<file path="src/rtl/bnl_pkg.sv">
// Package for better_neighbor_list.
// Holds the default list geometry and the FSM state type shared by the
// top level and its register-file sub-module.
package bnl_pkg;

  localparam int unsigned BNL_DEPTH = 8;   // list entries (power of 2, 2..64)
  localparam int unsigned BNL_AW    = 16;  // candidate/selected address width
  localparam int unsigned BNL_CNTW  = 16;  // width of betterNeighborCount / rng index

  typedef enum logic [2:0] {
    IDLE,
    COLLECT,
    REQUEST,
    WAIT_RNG,
    SELECT,
    FINISH
  } state_t;

endpackage

</file>
<file path="src/rtl/bnl_regfile.sv">
// bnl_regfile: DEPTH x AW flop array holding the "better" candidate list.
// Ports:
//   clock, reset  - rising-edge clock, asynchronous active-high reset
//   we/waddr/wdata - single synchronous write port
//   raddr/rdata    - combinational read port
//   match (BNL_DEDUP_EN only) - per-entry equality of wdata against stored
//                    entries; the caller masks it with its valid entries.
module bnl_regfile #(
  parameter int unsigned DEPTH = 8,
  parameter int unsigned AW    = 16,
  parameter int unsigned IW    = $clog2(DEPTH)
) (
  input  logic             clock,
  input  logic             reset,
  input  logic             we,
  input  logic [IW-1:0]    waddr,
  input  logic [AW-1:0]    wdata,
  input  logic [IW-1:0]    raddr,
  output logic [AW-1:0]    rdata
`ifdef BNL_DEDUP_EN
  ,
  output logic [DEPTH-1:0] match
`endif
);

  logic [DEPTH-1:0][AW-1:0] mem_q;
  logic [DEPTH-1:0][AW-1:0] mem_d;

  always_comb begin
    mem_d = mem_q;
    if (we) begin
      mem_d[waddr] = wdata;
    end
  end

  always_ff @(posedge clock or posedge reset) begin
    if (reset) begin
      mem_q <= '0;
    end else begin
      mem_q <= mem_d;
    end
  end

  assign rdata = mem_q[raddr];

`ifdef BNL_DEDUP_EN
  always_comb begin
    match = '0;
    for (int unsigned i = 0; i < DEPTH; i++) begin
      match[i] = (mem_q[i] == wdata);
    end
  end
`endif

endmodule

</file>
<file path="src/rtl/better_neighbor_list.sv">
// better_neighbor_list: collects addresses of "better" candidates during a
// neighbor scan, asks rngAddress for a random index, and reports the chosen
// address (or no_better when the scan found nothing).
// Ports:
//   clock, reset            - rising-edge clock, async active-high reset
//   start_collect           - pulse in IDLE: clear list/flags, begin scan
//   cand_valid/cand_better/cand_address/cand_last - candidate stream
//   start_rng_address       - 1-cycle request to rngAddress
//   betterNeighborCount     - registered entry count, zero-extended
//   rng_address_out/done_rng_address - index returned by rngAddress
//   selected_address/no_better/overflow/range_err/done_select - results
// Build option: define BNL_DEDUP_EN to drop better candidates whose address
// already sits in the list (such drops do not set overflow).
module better_neighbor_list
  import bnl_pkg::*;
#(
  parameter int unsigned DEPTH = BNL_DEPTH,
  parameter int unsigned AW    = BNL_AW
) (
  input  logic          clock,
  input  logic          reset,
  input  logic          start_collect,
  input  logic          cand_valid,
  input  logic          cand_better,
  input  logic [AW-1:0] cand_address,
  input  logic          cand_last,
  output logic          start_rng_address,
  output logic [15:0]   betterNeighborCount,
  input  logic [15:0]   rng_address_out,
  input  logic          done_rng_address,
  output logic [AW-1:0] selected_address,
  output logic          no_better,
  output logic          overflow,
  output logic          range_err,
  output logic          done_select
);

  localparam int unsigned IW = $clog2(DEPTH);
  localparam int unsigned CW = IW + 1;

  state_t          state_q, state_d;
  logic [CW-1:0]   count_q, count_d;
  logic            overflow_q, overflow_d;
  logic            no_better_q, no_better_d;
  logic            range_err_q, range_err_d;
  logic [AW-1:0]   sel_q, sel_d;
  logic [15:0]     rng_idx_q, rng_idx_d;

  logic            wr_en;
  logic [IW-1:0]   rd_idx;
  logic [AW-1:0]   rd_data;
  logic [CW-1:0]   last_idx;
  logic [15:0]     count_ext;
  logic            is_dup;

  assign count_ext = {{(BNL_CNTW-CW){1'b0}}, count_q};
  assign last_idx  = count_q - CW'(1);

`ifdef BNL_DEDUP_EN
  logic [DEPTH-1:0] match_vec;
  logic [DEPTH-1:0] valid_mask;

  always_comb begin
    valid_mask = '0;
    for (int unsigned i = 0; i < DEPTH; i++) begin
      valid_mask[i] = (i < 32'(count_q));
    end
  end

  // Stale entries beyond count may still hold old addresses; mask them out.
  assign is_dup = |(match_vec & valid_mask);
`else
  assign is_dup = 1'b0;
`endif

  bnl_regfile #(
    .DEPTH (DEPTH),
    .AW    (AW),
    .IW    (IW)
  ) u_regfile (
    .clock (clock),
    .reset (reset),
    .we    (wr_en),
    .waddr (count_q[IW-1:0]),
    .wdata (cand_address),
    .raddr (rd_idx),
    .rdata (rd_data)
`ifdef BNL_DEDUP_EN
    ,
    .match (match_vec)
`endif
  );

  always_comb begin
    state_d     = state_q;
    count_d     = count_q;
    overflow_d  = overflow_q;
    no_better_d = no_better_q;
    range_err_d = range_err_q;
    sel_d       = sel_q;
    rng_idx_d   = rng_idx_q;
    wr_en       = 1'b0;
    rd_idx      = '0;

    unique case (state_q)
      IDLE: begin
        if (start_collect) begin
          count_d     = '0;
          overflow_d  = 1'b0;
          no_better_d = 1'b0;
          range_err_d = 1'b0;
          sel_d       = '0;
          state_d     = COLLECT;
        end
      end
      COLLECT: begin
        if (cand_valid && cand_better && !is_dup) begin
          if (count_q == CW'(DEPTH)) begin
            overflow_d = 1'b1;
          end else begin
            wr_en   = 1'b1;
            count_d = count_q + CW'(1);
          end
        end
        // Exit decision uses count_d so a better final candidate counts.
        if (cand_valid && cand_last) begin
          if (count_d != '0) begin
            state_d = REQUEST;
          end else begin
            no_better_d = 1'b1;
            state_d     = FINISH;
          end
        end
      end
      REQUEST: begin
        state_d = WAIT_RNG;
      end
      WAIT_RNG: begin
        // Capture the index here; rng_address_out is only trusted with done.
        if (done_rng_address) begin
          rng_idx_d = rng_address_out;
          state_d   = SELECT;
        end
      end
      SELECT: begin
        if (rng_idx_q >= count_ext) begin
          rd_idx      = last_idx[IW-1:0];
          range_err_d = 1'b1;
        end else begin
          rd_idx = rng_idx_q[IW-1:0];
        end
        sel_d   = rd_data;
        state_d = FINISH;
      end
      FINISH: begin
        state_d = IDLE;
      end
      default: begin
        state_d = IDLE;
      end
    endcase
  end

  always_ff @(posedge clock or posedge reset) begin
    if (reset) begin
      state_q     <= IDLE;
      count_q     <= '0;
      overflow_q  <= 1'b0;
      no_better_q <= 1'b0;
      range_err_q <= 1'b0;
      sel_q       <= '0;
      rng_idx_q   <= '0;
    end else begin
      state_q     <= state_d;
      count_q     <= count_d;
      overflow_q  <= overflow_d;
      no_better_q <= no_better_d;
      range_err_q <= range_err_d;
      sel_q       <= sel_d;
      rng_idx_q   <= rng_idx_d;
    end
  end

  assign start_rng_address   = (state_q == REQUEST);
  assign done_select         = (state_q == FINISH);
  assign betterNeighborCount = count_ext;
  assign selected_address    = sel_q;
  assign no_better           = no_better_q;
  assign overflow            = overflow_q;
  assign range_err           = range_err_q;

endmodule

</file>
<file path="config.mk">
export PLATFORM = asap7
export DESIGN_NAME = better_neighbor_list
export DESIGN_NICKNAME = d
export VERILOG_FILES = /design/src/rtl/bnl_pkg.sv /design/src/rtl/bnl_regfile.sv /design/src/rtl/better_neighbor_list.sv
export SDC_FILE = /design/constraint.sdc
export NUM_CORES = 1
export LEC_CHECK = 0
export ABC_AREA = 1
export BUFFER_PORTS_ARGS = -buffer_cell BUFx2_ASAP7_75t_R
export CORE_ASPECT_RATIO = 0.75
export CORE_MARGIN = 1.5
export CORE_UTILIZATION = 55
export CORNER = TC
export CTS_CLUSTER_DIAMETER = 20
export DETAILED_ROUTE_END_ITERATION = 8
export PLACE_DENSITY = 0.78
export SKIP_CTS_REPAIR_TIMING = 1
export SYNTH_ARGS = -nofsm -noshare
export SYNTH_HDL_FRONTEND = slang
export SYNTH_SLANG_ARGS = --single-unit
</file>
<file path="constraint.sdc">
# times in ps, capacitances in fF
create_clock -name clock -period 550 [get_ports clock]
set_input_delay 110 -clock clock [delete_from_list [all_inputs] [get_ports clock]]
set_output_delay 110 -clock clock [all_outputs]
set_load 10 [all_outputs]
</file>
## Yosys cells after proc, flatten, opt, wreduce, memory -nomap -nowiden

Index checks and enable logic that the tools add are counted.

| word-level totals | value |
|---|---|
| word-level logic and storage cells | 79 |
| bits in writable memories | 0 |
| memory bits (read-only) | 0 |
| memories | 0 |
| register bits | 170 |
| latch bits | 0 |

| operators by class | value |
|---|---|
| bitwise operators | 0 |
| div/mod/pow operators | 0 |
| equality and inequality tests | 13 |
| $mul | 0 |
| $add $sub $neg | 2 |
| reductions and logical operators | 14 |
| muxes and demuxes | 31 |
| magnitude comparators | 4 |
| shift-type cells | 0 |

Operators with widths:

| operator | count |
|---|---|
| $bwmux W128 | 1 |
| $bmux W16 S3 | 1 |
| $demux W16 S3 | 1 |
| $mux W16 | 3 |
| $pmux W16 S2 | 1 |
| $mux W3 | 6 |
| $ge A16 B4 Y1 | 1 |
| $mux W4 | 4 |
| $pmux W3 S5 | 1 |
| $ne A2 B2 Y1 const B | 7 |
| $mux W1 | 9 |
| $lt A3 B4 Y1 const B | 2 |
| $pmux W4 S2 | 1 |
| $reduce_and A4 Y1 | 2 |
| $eq A3 B2 Y1 const B | 2 |
| $eq A3 B3 Y1 const B | 2 |
| $pmux W1 S2 | 3 |
| $reduce_and A2 Y1 | 3 |
| $reduce_and A3 Y1 | 2 |
| $add A4 B1 Y4 const B | 1 |
| $eq A4 B4 Y1 const B | 1 |
| $reduce_bool A2 Y1 | 2 |
| $reduce_bool A4 Y1 | 1 |
| $eq A3 B1 Y1 const B | 1 |
| 4 further kinds | 6 |

## Logic depth before layout (Yosys ltp)

Gate-level depths: netlist of run 1.

| depth | value |
|---|---|
| word-level depth | 8 |
| gate-level depth with buffers | 14 |

## Cells and area by module

From an unflattened synthesis of run 1, not the netlist that was laid out.

| second synthesis, totals | value |
|---|---|
| cell total of the unflattened synthesis | 1050 |
| area, all modules | 143.161 µm² |

By module, submodules not included:

| module | times used | cells an instance | seq. area each (µm²) | area each (µm²) |
|---|---|---|---|---|
| bnl_regfile | 1 | 805 | 48.522 | 108.461 |
| better_neighbor_list | 1 | 245 | 15.921 | 34.700 |

## Worst setup path after synthesis of run 1

No wires, ideal clock.

| timing | value |
|---|---|
| path kind | flip-flop to flip-flop |
| from | register count_q[0] |
| to | register sel_q[0], in the netlist selected_address[0] |
| path slack | 170.4 ps |
| buffers on the path | 2 |
| arrival | 353.3 ps |
| setup time | 26.3 ps |
| required time | 523.7 ps |
| stages on the path, launching flop included | 13 |
| path through | DFFASRHQNx1 > INVx2 > AOI22x1 > OAI21x1 > NAND2x2 > NAND2x1 > OA21x2 > BUFx6f > INVx4 > BUFx2 > AOI21x1 > OAI21x1 > OAI21x1 |

| on the way | value |
|---|---|
| longest elaborated chain between the ends | 6 |
| elaborated cells between the ends (all ways) | 7 |
| classes of those cells | add/sub (1); order compare (1); mux (5) |

RTL lines:

| what | line | text |
|---|---|---|
| start, declared | better_neighbor_list.sv:42 | `logic [CW-1:0] count_q, count_d;` |
| start signal, assigned | better_neighbor_list.sv:175 | `count_q <= count_d;` |
| $ge A16 B4 Y1 or $sub A3 B1 Y3 (tied branches) | better_neighbor_list.sv:146, better_neighbor_list.sv:57 |  |
| $mux W3 (*) | better_neighbor_list.sv:146 | `if (rng_idx_q >= count_ext) begin` |
| $mux W3 (*) | better_neighbor_list.sv:105 | `unique case (state_q)` |
| $bmux W16 S3 (*) | bnl_regfile.sv:44 | `assign rdata = mem_q[raddr];` |
| $mux W16 (not written as such) (*) | bnl_regfile.sv:44 |  |
| $pmux W16 S2 (*) | better_neighbor_list.sv:105 |  |
| end signal, assigned | better_neighbor_list.sv:179 | `sel_q <= sel_d;` |
| end, declared | better_neighbor_list.sv:46 | `logic [AW-1:0] sel_q, sel_d;` |

Every way passes the cells marked *; elsewhere a longest branch is shown, timed or not. The select of a mux whose other input is x is not followed.
A chain may end at the register's enable or synchronous reset.

## Worst setup path in the final report of run 1

| timing | value |
|---|---|
| from | register count_q[2] |
| to | register sel_q[0], in the netlist selected_address[0] |

The elaborated chain is that of the path after synthesis.

==> flow_summary.json, run 1 <==
{
  "worst_r2r_path_depth": 11,
  "cp-end-kind": "flop",
  "finalHoldViolations": 0,
  "syn_to_final_growth_pct": 11.7,
  "routed_wl_um": 2780,
  "io_pins": 76,
  "synth_common_cells": "AO21x1, DFFASRHQNx1, NOR2x1, NAND2x1, INVx1",
  "timing.setup.critical_path_class": "flop to flop",
  "min_path_type": "primary input to flop",
  "hold_depth": 2,
  "fin_ws_ps": 110,
  "grt_max_degree": 85,
  "fin_skew_ps": 5.87,
  "p_per_area_nw_per_um2": 12100,
  "r2r-start": "count_q[2]",
  "ir_drop_mv": 4.32,
  "critPathRequiredTime_ps": 613,
  "place_inst": 1264,
  "placed_area_um2": 149,
  "setup_viol": 0,
  "p_sw_uw": 815,
  "h-tree-depth": 4,
  "die_w_um": 21.3,
  "clkTransAtPathRegs_ps": 18,
  "hold_slack_ps": 44.8,
  "ant_nets": 0,
  "r2r_end": "selected_address[0]",
  "pwr-share-seq_pct": 34.7,
  "dpl.hpwl_um": 1770,
  "rows": 50,
  "insertion_delay_ps": 87,
  "relSlewSlack_pct": 21.5,
  "min_from": "rng_address_out[8]",
  "synthTopCellsByArea": "DFFASRHQNx1, AO21x1, NOR2x1",
  "dieArea_um2": 356,
  "clock_power_share_pct": 16.5,
  "maxSlewViolCount": 0,
  "ys_async_sr_fraction_pct": 100,
  "yosysTopAreaCellShare_pct": 46.7,
  "syn_area_um2": 138,
  "reg2reg_slack_ps": 110,
  "cts.sinks": 170,
  "dr_total_vias": 9353,
  "hold_end": "rng_idx_q[8]",
  "power_frac_comb_pct": 48.8,
  "max_freq_mhz": 2270,
  "synth_top_cell_by_area": "DFFASRHQNx1",
  "pre_cts_ws_ps": 117,
  "antenna_cells": 0,
  "cts_root_buf": "BUFx4",
  "final_util_pct": 62.6,
  "synth-seq-cells": 170,
  "post-route-min-period_ps": 440,
  "io_buffers": 63,
  "avgSynthCellArea_um2": 0.141,
  "track_usage_pct": 9.52,
  "clock_path_buffers": 2,
  "num-nets-final": 1222,
  "cap_violations": 0,
  "start_util_pct": 56.1,
  "yosysMostFrequentCell": "AO21x1",
  "final_cell_count_no_fill": 1296,
  "finalSetupTns_ps": 0,
  "dr.pass1.iters": 6,
  "syn-instance-count": 979,
  "yosys_most_used_dff": "DFFASRHQNx1",
  "routed_via_density": 7.22,
  "fin_crit_sh_pct": 80.0,
  "grt_pass1_vias": 8302,
  "drive_above_1_share_pct": 12.5,
  "drc": 0,
  "cts_made_buffers": 17,
  "cp_max_fo": 33,
  "status": "finished clean",
  "core_um2": 246,
  "die_h_um": 16.7,
  "grt_pass1_wl_um": 4390,
  "p_leak_nw": 108,
  "p_sw_share_pct": 43.8,
  "stdcell_area_um2": 154,
  "ys_seq_area_share_pct": 46.7,
  "cp-start-kind": "flop",
  "wire_per_inst_um": 2.14,
  "grt_setup_unrepaired": "no",
  "synth_cell_types": 32,
  "p_total_mw": 1.86,
  "gp_congestion": 0.561,
  "gr-total-overflow": 0,
  "tightest_slew_ps": 251,
  "yosys_warnings": 1,
  "p_int_mw": 1.05,
  "cts_tree": "built",
  "critPathArrivalTime_ps": 504,
  "drt-initial-drc-count": 280
}
## worst max path at each step
stage,start,slack [ps],endpoint
detailed placement,count_q[2],117,selected_address[2]
finish,count_q[2],110,selected_address[0]
global route,count_q[2],95,selected_address[2]
global placement,count_q[2],123,selected_address[2]
floorplan,count_q[0],170,selected_address[0]
CTS,count_q[2],116,selected_address[0]
## critical path: stages, from the launching register on
cell and delay [ps]:
DFFASRHQNx1 88, INVx3 27, OAI22x1 17, OAI21x1 29
AOI21x1 26, BUFx3 58, NOR2x1 28, BUFx3 49
NAND2x1 19, AOI21x1 17, NOR3x1 22, OAI21x1 22
## state kept, by name (all words and copies together), names as in the netlist
register	cells
u_regfile.mem_q	128
range_err	1
rng_idx_q	16
count_q	4
selected_address	16
no_better	1
state_q	3
overflow	1
## metal layers
metal,up-vias,GRT usage (%),wire length (µm)
M1,3430,-,-
M2,5173,24.1,1070
M3,696,17.4,1270
M4,54,3.52,384
M5,0,1.90,53
M6,0,0,0
M7,-,0,0
## cell families after synthesis
| logic type | synth area share, % |
|---|---|
| compound gates | 24.0 |
| xor+xnor | 0.232 |
| buf+inv | 6.83 |
| flops | 46.7 |
| other cells | 0.0633 |
| simple gates | 22.2 |
## placed cells by master (no fill, tap or decap), drive strengths merged
cell type | Yosys | layout
OA21 | 16 | 16
OR4 | 1 | 1
AO21 | 185 | 185
OAI22 | 1 | 1
AOI21 | 70 | 70
NAND2 | 102 | 102
XOR2 | 2 | 2
TIELO | 1 | 12
OR2 | 3 | 3
AO32 | 3 | 3
INV | 76 | 88
OAI21 | 51 | 51
DFFASRHQN | 170 | 170
AOI22 | 2 | 2
AND3 | 15 | 15
NOR3 | 32 | 32
BUF | 75 | 100
AO22 | 3 | 3
OR3 | 17 | 17
AND2 | 8 | 8
NOR2 | 145 | 145
TIEHI | 1 | 170
## power groups by stage
stage               sequential (mW)  clock (mW)  combinational, mW
detailed placement            0.653           0              0.902
global placement              0.653           0              0.896
finish                        0.646       0.307              0.908
floorplan                     0.643           0              0.820
global route                  0.652       0.322              0.949
CTS                           0.645       0.310              0.905
## final cells by class
cell class                      instances  area, µm²
Fill cell                            1296       92.1
Sequential cell                       170       64.4
Multi-Input combinational cell        656       64.2
Tie cell                              182       7.96
Timing Repair Buffer                   80       6.31
Clock buffer                           20       3.98
Inverter                               76       3.48
Tap cell                              100       2.92
Clock inverter                         12       1.06
No activity file was read; power rests on OpenSTA's default activity.
==> run 2: changes to the inputs <==
--- a/config.mk
+++ b/config.mk
@@ -9,11 +9,11 @@
 export BUFFER_PORTS_ARGS = -buffer_cell BUFx2_ASAP7_75t_R
 export CORE_ASPECT_RATIO = 0.75
 export CORE_MARGIN = 1.5
-export CORE_UTILIZATION = 55
+export CORE_UTILIZATION = 61
 export CORNER = TC
 export CTS_CLUSTER_DIAMETER = 20
 export DETAILED_ROUTE_END_ITERATION = 8
-export PLACE_DENSITY = 0.78
+export PLACE_DENSITY = 0.82
 export SKIP_CTS_REPAIR_TIMING = 1
 export SYNTH_ARGS = -nofsm -noshare
 export SYNTH_HDL_FRONTEND = slang
==> constraint.sdc (replaced) <==
# times in ps, capacitances in fF
create_clock -name clock -period 415 [get_ports clock]
set_input_delay 83 -clock clock [delete_from_list [all_inputs] [get_ports clock]]
set_output_delay 83 -clock clock [all_outputs]
set_load 10 [all_outputs]
==> run 2 against run 1 <==
Net effect: clock power grew 32%; first-iteration DRC count grew 16%; critical path depth shrank 1; flip-flop and latch count did not move; largest power group unchanged; clock-buffer cell count up 3; clock skew grew 0.51 ps.
==> flow_summary.json, run 2 (synthesized netlist as in run 1, its figures left out) <==
{
  "layout_commonest_cell": "AO21x1",
  "cts_tree": "built",
  "placed_area_um2": 151,
  "pre_cts_ws_ps": 32.2,
  "status": "finished clean",
  "p_total_mw": 2.49,
  "top_register": "u_regfile.mem_q",
  "finalHoldViolations": 0,
  "dr_total_vias": 9471,
  "die_h_um": 16.0,
  "tightest_slew_ps": 189,
  "min_path_type": "primary input to asynchronous set/reset pin",
  "relSlewSlack_pct": 40.8,
  "grt_pass1_vias": 8671,
  "timing.setup.critical_path_class": "flop to flop",
  "stdcell_area_um2": 156,
  "cp_slowest_cell": "DFFASRHQNx1",
  "place_inst": 1278,
  "drive_above_1_share_pct": 13.9,
  "cap_violations": 0,
  "wl_m3_um": 1320,
  "fin_ws_ps": 25.2,
  "grt_pass1_wl_um": 4540,
  "r2r_end": "selected_address[14]",
  "wl_m2_um": 1020,
  "cp_top_family": "compound AO/OA/AOI/OAI gates",
  "largest_register_ffs": 128,
  "grt_max_degree": 58,
  "drc": 0,
  "fin_crit_sh_pct": 93.9,
  "crit_chain": "INVx2, AOI22x1, OAI21x1, NAND2x1, OAI21x1, BUFx3, OR3x1, AOI21x1, OAI21x1, OAI21x1",
  "p_leak_nw": 112,
  "ir_drop_mv": 5.01,
  "start_util_pct": 62.8,
  "wire_per_inst_um": 2.14,
  "ant_nets": 0,
  "syn_to_final_growth_pct": 13.1,
  "rows": 47,
  "maxSlewViolCount": 0,
  "h-tree-depth": 4,
  "core_um2": 220,
  "cts_root_buf": "BUFx4",
  "fill_cells": 1170,
  "clock_path_buffers": 2,
  "cp-end-kind": "flop",
  "dpl.hpwl_um": 1890,
  "routed_via_density": 7.23,
  "reg2reg_slack_ps": 25,
  "dieArea_um2": 327,
  "p_per_area_nw_per_um2": 15900,
  "final_cell_count_no_fill": 1310,
  "grt_setup_unrepaired": "no",
  "gp_congestion": 0.575,
  "cp_max_fo": 32,
  "max_freq_mhz": 2570,
  "critPathRequiredTime_ps": 480,
  "final_cell_mix": "AO21x1, DFFASRHQNx1, TIEHIx1",
  "critPathMaxStageDelay_ps": 78,
  "drt-initial-drc-count": 326,
  "cts_made_buffers": 17,
  "io_buffers": 63,
  "dr.pass1.iters": 4,
  "antenna_cells": 0,
  "io_pins": 76,
  "finalSetupTns_ps": 0,
  "critPathArrivalTime_ps": 455,
  "cp_common_cell": "OAI21x1",
  "die_w_um": 20.4,
  "routed_wl_um": 2810,
  "worst_r2r_path_depth": 10,
  "gr-total-overflow": 0,
  "fin_skew_ps": 6.38,
  "routed-wl-m4_um": 427,
  "r2r-start": "count_q[0]",
  "clkTransAtPathRegs_ps": 16,
  "insertion_delay_ps": 87,
  "setup_viol": 0,
  "cp-start-kind": "flop",
  "critPathBufInv": 2,
  "post-route-min-period_ps": 390,
  "cts.sinks": 170,
  "track_usage_pct": 10.7,
  "num-nets-final": 1242
}
[run 2: through the flow]
step                      hold WS, ps  utilization [%]
after floorplan                  56.2                -
after global placement           59.1             68.8
after detailed placement         58.6             68.8
after CTS                        16.1             71.0
after global routing             13.6             71.0
final                            13.6             71.0
[run 2: report_power, final]
part	switching [mW]	total, mW	internal [mW]
clock	0.187	0.404	0.216
sequential	0.138	0.856	0.719
combinational	0.757	1.23	0.471
total	1.08	2.49	1.41
[run 2: layout make-up]
class                      count  area, µm²  share of cell area (%)
sequential                   170       64.4                    41.2
timing repair buffer         100       8.47                    5.42
tap                           94       2.74                    1.75
clock inverter                 9      0.758                   0.485
clock buffer                  23       4.24                    2.72
tie                          182       7.96                    5.09
inverter                      76       3.48                    2.23
multi-input combinational    656       64.2                    41.1
[run 2: metal layers]
metal	global-route usage [%]	part of all wire [%]
M5	1.77	1.4
M7	0	0
M4	3.27	15
M3	19.8	47
M2	27.9	36
M6	0	0
[run 2: how the worst max path moves through the flow]
| stage | startpoint | endpoint | slack (ps) | depth (start not counted) |
|---|---|---|---|---|
| 3_3_place_gp | count_q[0] | selected_address[12] | 42 | 10 |
| 2_1_floorplan | count_q[0] | selected_address[0] | 35 | 12 |
| 4_1_cts | count_q[0] | selected_address[11] | 35 | 10 |
| 6_report | count_q[0] | selected_address[14] | 25 | 10 |
| 5_1_grt | count_q[0] | selected_address[11] | 18 | 10 |
| 3_5_place_dp | count_q[0] | selected_address[11] | 32 | 10 |
==> run 3: changes to the inputs <==
--- a/config.mk
+++ b/config.mk
@@ -7,13 +7,15 @@
 export LEC_CHECK = 0
 export ABC_AREA = 1
 export BUFFER_PORTS_ARGS = -buffer_cell BUFx2_ASAP7_75t_R
+export CELL_PAD_IN_SITES_DETAIL_PLACEMENT = 1
+export CELL_PAD_IN_SITES_GLOBAL_PLACEMENT = 1
 export CORE_ASPECT_RATIO = 0.75
 export CORE_MARGIN = 1.5
-export CORE_UTILIZATION = 61
+export CORE_UTILIZATION = 50
 export CORNER = TC
 export CTS_CLUSTER_DIAMETER = 20
 export DETAILED_ROUTE_END_ITERATION = 8
-export PLACE_DENSITY = 0.82
+export PLACE_DENSITY_LB_ADDON = 0.1
 export SKIP_CTS_REPAIR_TIMING = 1
 export SYNTH_ARGS = -nofsm -noshare
 export SYNTH_HDL_FRONTEND = slang
==> constraint.sdc (replaced) <==
# times in ps, capacitances in fF
create_clock -name clock -period 420 [get_ports clock]
set_input_delay 84 -clock clock [delete_from_list [all_inputs] [get_ports clock]]
set_output_delay 84 -clock clock [all_outputs]
set_load 10 [all_outputs]
==> run 3 against run 2 <==
Net effect: sequential power fell by 1%; sequential share of layout area down 0.081 points; wire length grew 8.6%; critical path depth is the same; clock-buffer cell count rose by 1; core utilization down 13 points; global-route usage fell by 0.93 points; total power fell by 0.18%; non-clock buffer count shrank 6; final cell count increased by 0.23%; first-iteration DRC count is 20% lower; fmax increased by 1.6%.
==> flow_summary.json, run 3 (synthesized netlist as in run 1, its figures left out) <==
{
  "final_util_pct": 58.2,
  "track_usage_pct": 9.76,
  "gr-total-overflow": 0,
  "cts_tree": "built",
  "cp_slowest_cell": "DFFASRHQNx1",
  "critPathBufInv": 2,
  "max_freq_mhz": 2610,
  "cp_top_family": "compound AO/OA/AOI/OAI gates",
  "crit_chain": "INVx2, AOI22x1, OAI21x1, AOI21x1, NOR2x2, BUFx6f, AO21x1, AOI21x1, NOR3x1, OAI21x1",
  "routed_wl_um": 3050,
  "p_int_mw": 1.41,
  "p_sw_mw": 1.08,
  "relSlewSlack_pct": 43.9,
  "drive_above_1_share_pct": 13.4,
  "post-route-min-period_ps": 384,
  "dr_total_vias": 9562,
  "ir_drop_mv": 5.01,
  "ant_nets": 0,
  "critPathMaxStageDelay_ps": 77,
  "drc": 0,
  "p_per_area_nw_per_um2": 15900,
  "maxSlewViolCount": 0,
  "routed_via_density": 7.28,
  "fin_skew_ps": 6.97,
  "die_w_um": 22.2,
  "status": "finished clean",
  "core_um2": 269,
  "gp_congestion": 0.548,
  "insertion_delay_ps": 87,
  "power_frac_comb_pct": 49.1,
  "cts_root_buf": "BUFx4",
  "wire_per_inst_um": 2.32,
  "h-tree-depth": 4,
  "layout_commonest_cell": "AO21x1",
  "clock_power_share_pct": 16.9,
  "clock_path_buffers": 2,
  "syn_to_final_growth_pct": 13.4,
  "cts.sinks": 170,
  "critPathArrivalTime_ps": 448,
  "timing.setup.critical_path_class": "flop to flop",
  "final_cell_count_no_fill": 1313,
  "cap_violations": 0,
  "rows": 52,
  "critPathRequiredTime_ps": 484,
  "place_inst": 1282,
  "cp-end-kind": "flop",
  "grt_max_degree": 78,
  "clkTransAtPathRegs_ps": 17,
  "finalSetupTns_ps": 0,
  "fin_crit_sh_pct": 91.4,
  "p_leak_nw": 113,
  "dieArea_um2": 386,
  "io_buffers": 63,
  "io_pins": 76,
  "cp-start-kind": "flop",
  "p_sw_share_pct": 43.4,
  "cts_made_buffers": 17,
  "min_path_type": "primary input to asynchronous set/reset pin",
  "die_h_um": 17.4,
  "top_register": "u_regfile.mem_q",
  "reg2reg_slack_ps": 36,
  "tightest_slew_ps": 180,
  "setup_viol": 0,
  "antenna_cells": 0,
  "dr.pass1.iters": 2,
  "num-nets-final": 1236,
  "start_util_pct": 51.3,
  "dpl.hpwl_um": 1950,
  "grt_pass1_vias": 8953,
  "grt_setup_unrepaired": "no",
  "grt_pass1_wl_um": 4790,
  "cp_max_fo": 18,
  "largest_register_ffs": 128,
  "finalHoldViolations": 0,
  "drt-initial-drc-count": 261,
  "pwr-share-seq_pct": 34.0,
  "final_cell_mix": "AO21x1, DFFASRHQNx1, TIEHIx1"
}
## run 3: changes by cell type in the layout (fill, tap and decap cells not counted)
cell    before  now
BUFx2       65   64
BUFx6f      11   14
INVx5        0    1
BUFx8        3    2
BUFx10      17   21
INVx6        0    2
BUFx3       26   16
INVx3        3    4
INVx4        9    3
## run 3: layout make-up
cell class	instances	area [µm²]
Timing Repair Buffer	94	8.24
Tie cell	182	7.96
Clock buffer	24	4.61
Sequential cell	170	64.4
Fill cell	1923	113
Clock inverter	7	0.642
Multi-Input combinational cell	656	64.2
Tap cell	104	3.03
Inverter	76	3.48
## run 3: worst paths after layout
kind	from	endpoint	cells after the start
worst max-delay path	count_q[0]	selected_address[6]	10
worst min-delay path	reset	u_regfile.mem_q[121]	2
min in group clock	rng_address_out[7]	rng_idx_q[7]	2
worst min register to register	no_better	no_better	1
max in group asynchronous	reset	u_regfile.mem_q[72]	3
worst max register to register	count_q[0]	selected_address[6]	10
## run 3: worst reg2reg max path, delay by kind of cell, from the launching register on
family,cells,stage delay (ps)
compound gates,6,142
buf+inv,2,73
flops,1,77
simple gates,2,70
## run 3: power groups by stage
stage	logic (mW)	clock network (mW)	registers, mW
finish	1.22	0.419	0.844
floorplan	1.07	0	0.842
CTS	1.22	0.424	0.845
global placement	1.21	0	0.854
global route	1.28	0.439	0.854
detailed placement	1.22	0	0.855
## run 3: metrics by stage
stage / setup WS, ps / cell area (µm²) / hold slack [ps] / total power, mW
4_1_cts: 39.6 / 157 / 11.6 / 2.49
5_1_grt: 20.1 / 157 / 2.01 / 2.57
2_1_floorplan: 40.4 / 146 / 56.2 / 1.92
6_report: 36.2 / 157 / 7.57 / 2.48
3_5_place_dp: 37.9 / 151 / 58.7 / 2.08
3_3_place_gp: 43.8 / 151 / 58.7 / 2.06
## run 3: layer usage
layer  wire [µm]  GRT usage (%)
M4           276           2.43
M2          1240           24.3
M3          1480           19.3
M7             0              0
M5            51           1.74
M6             0              0
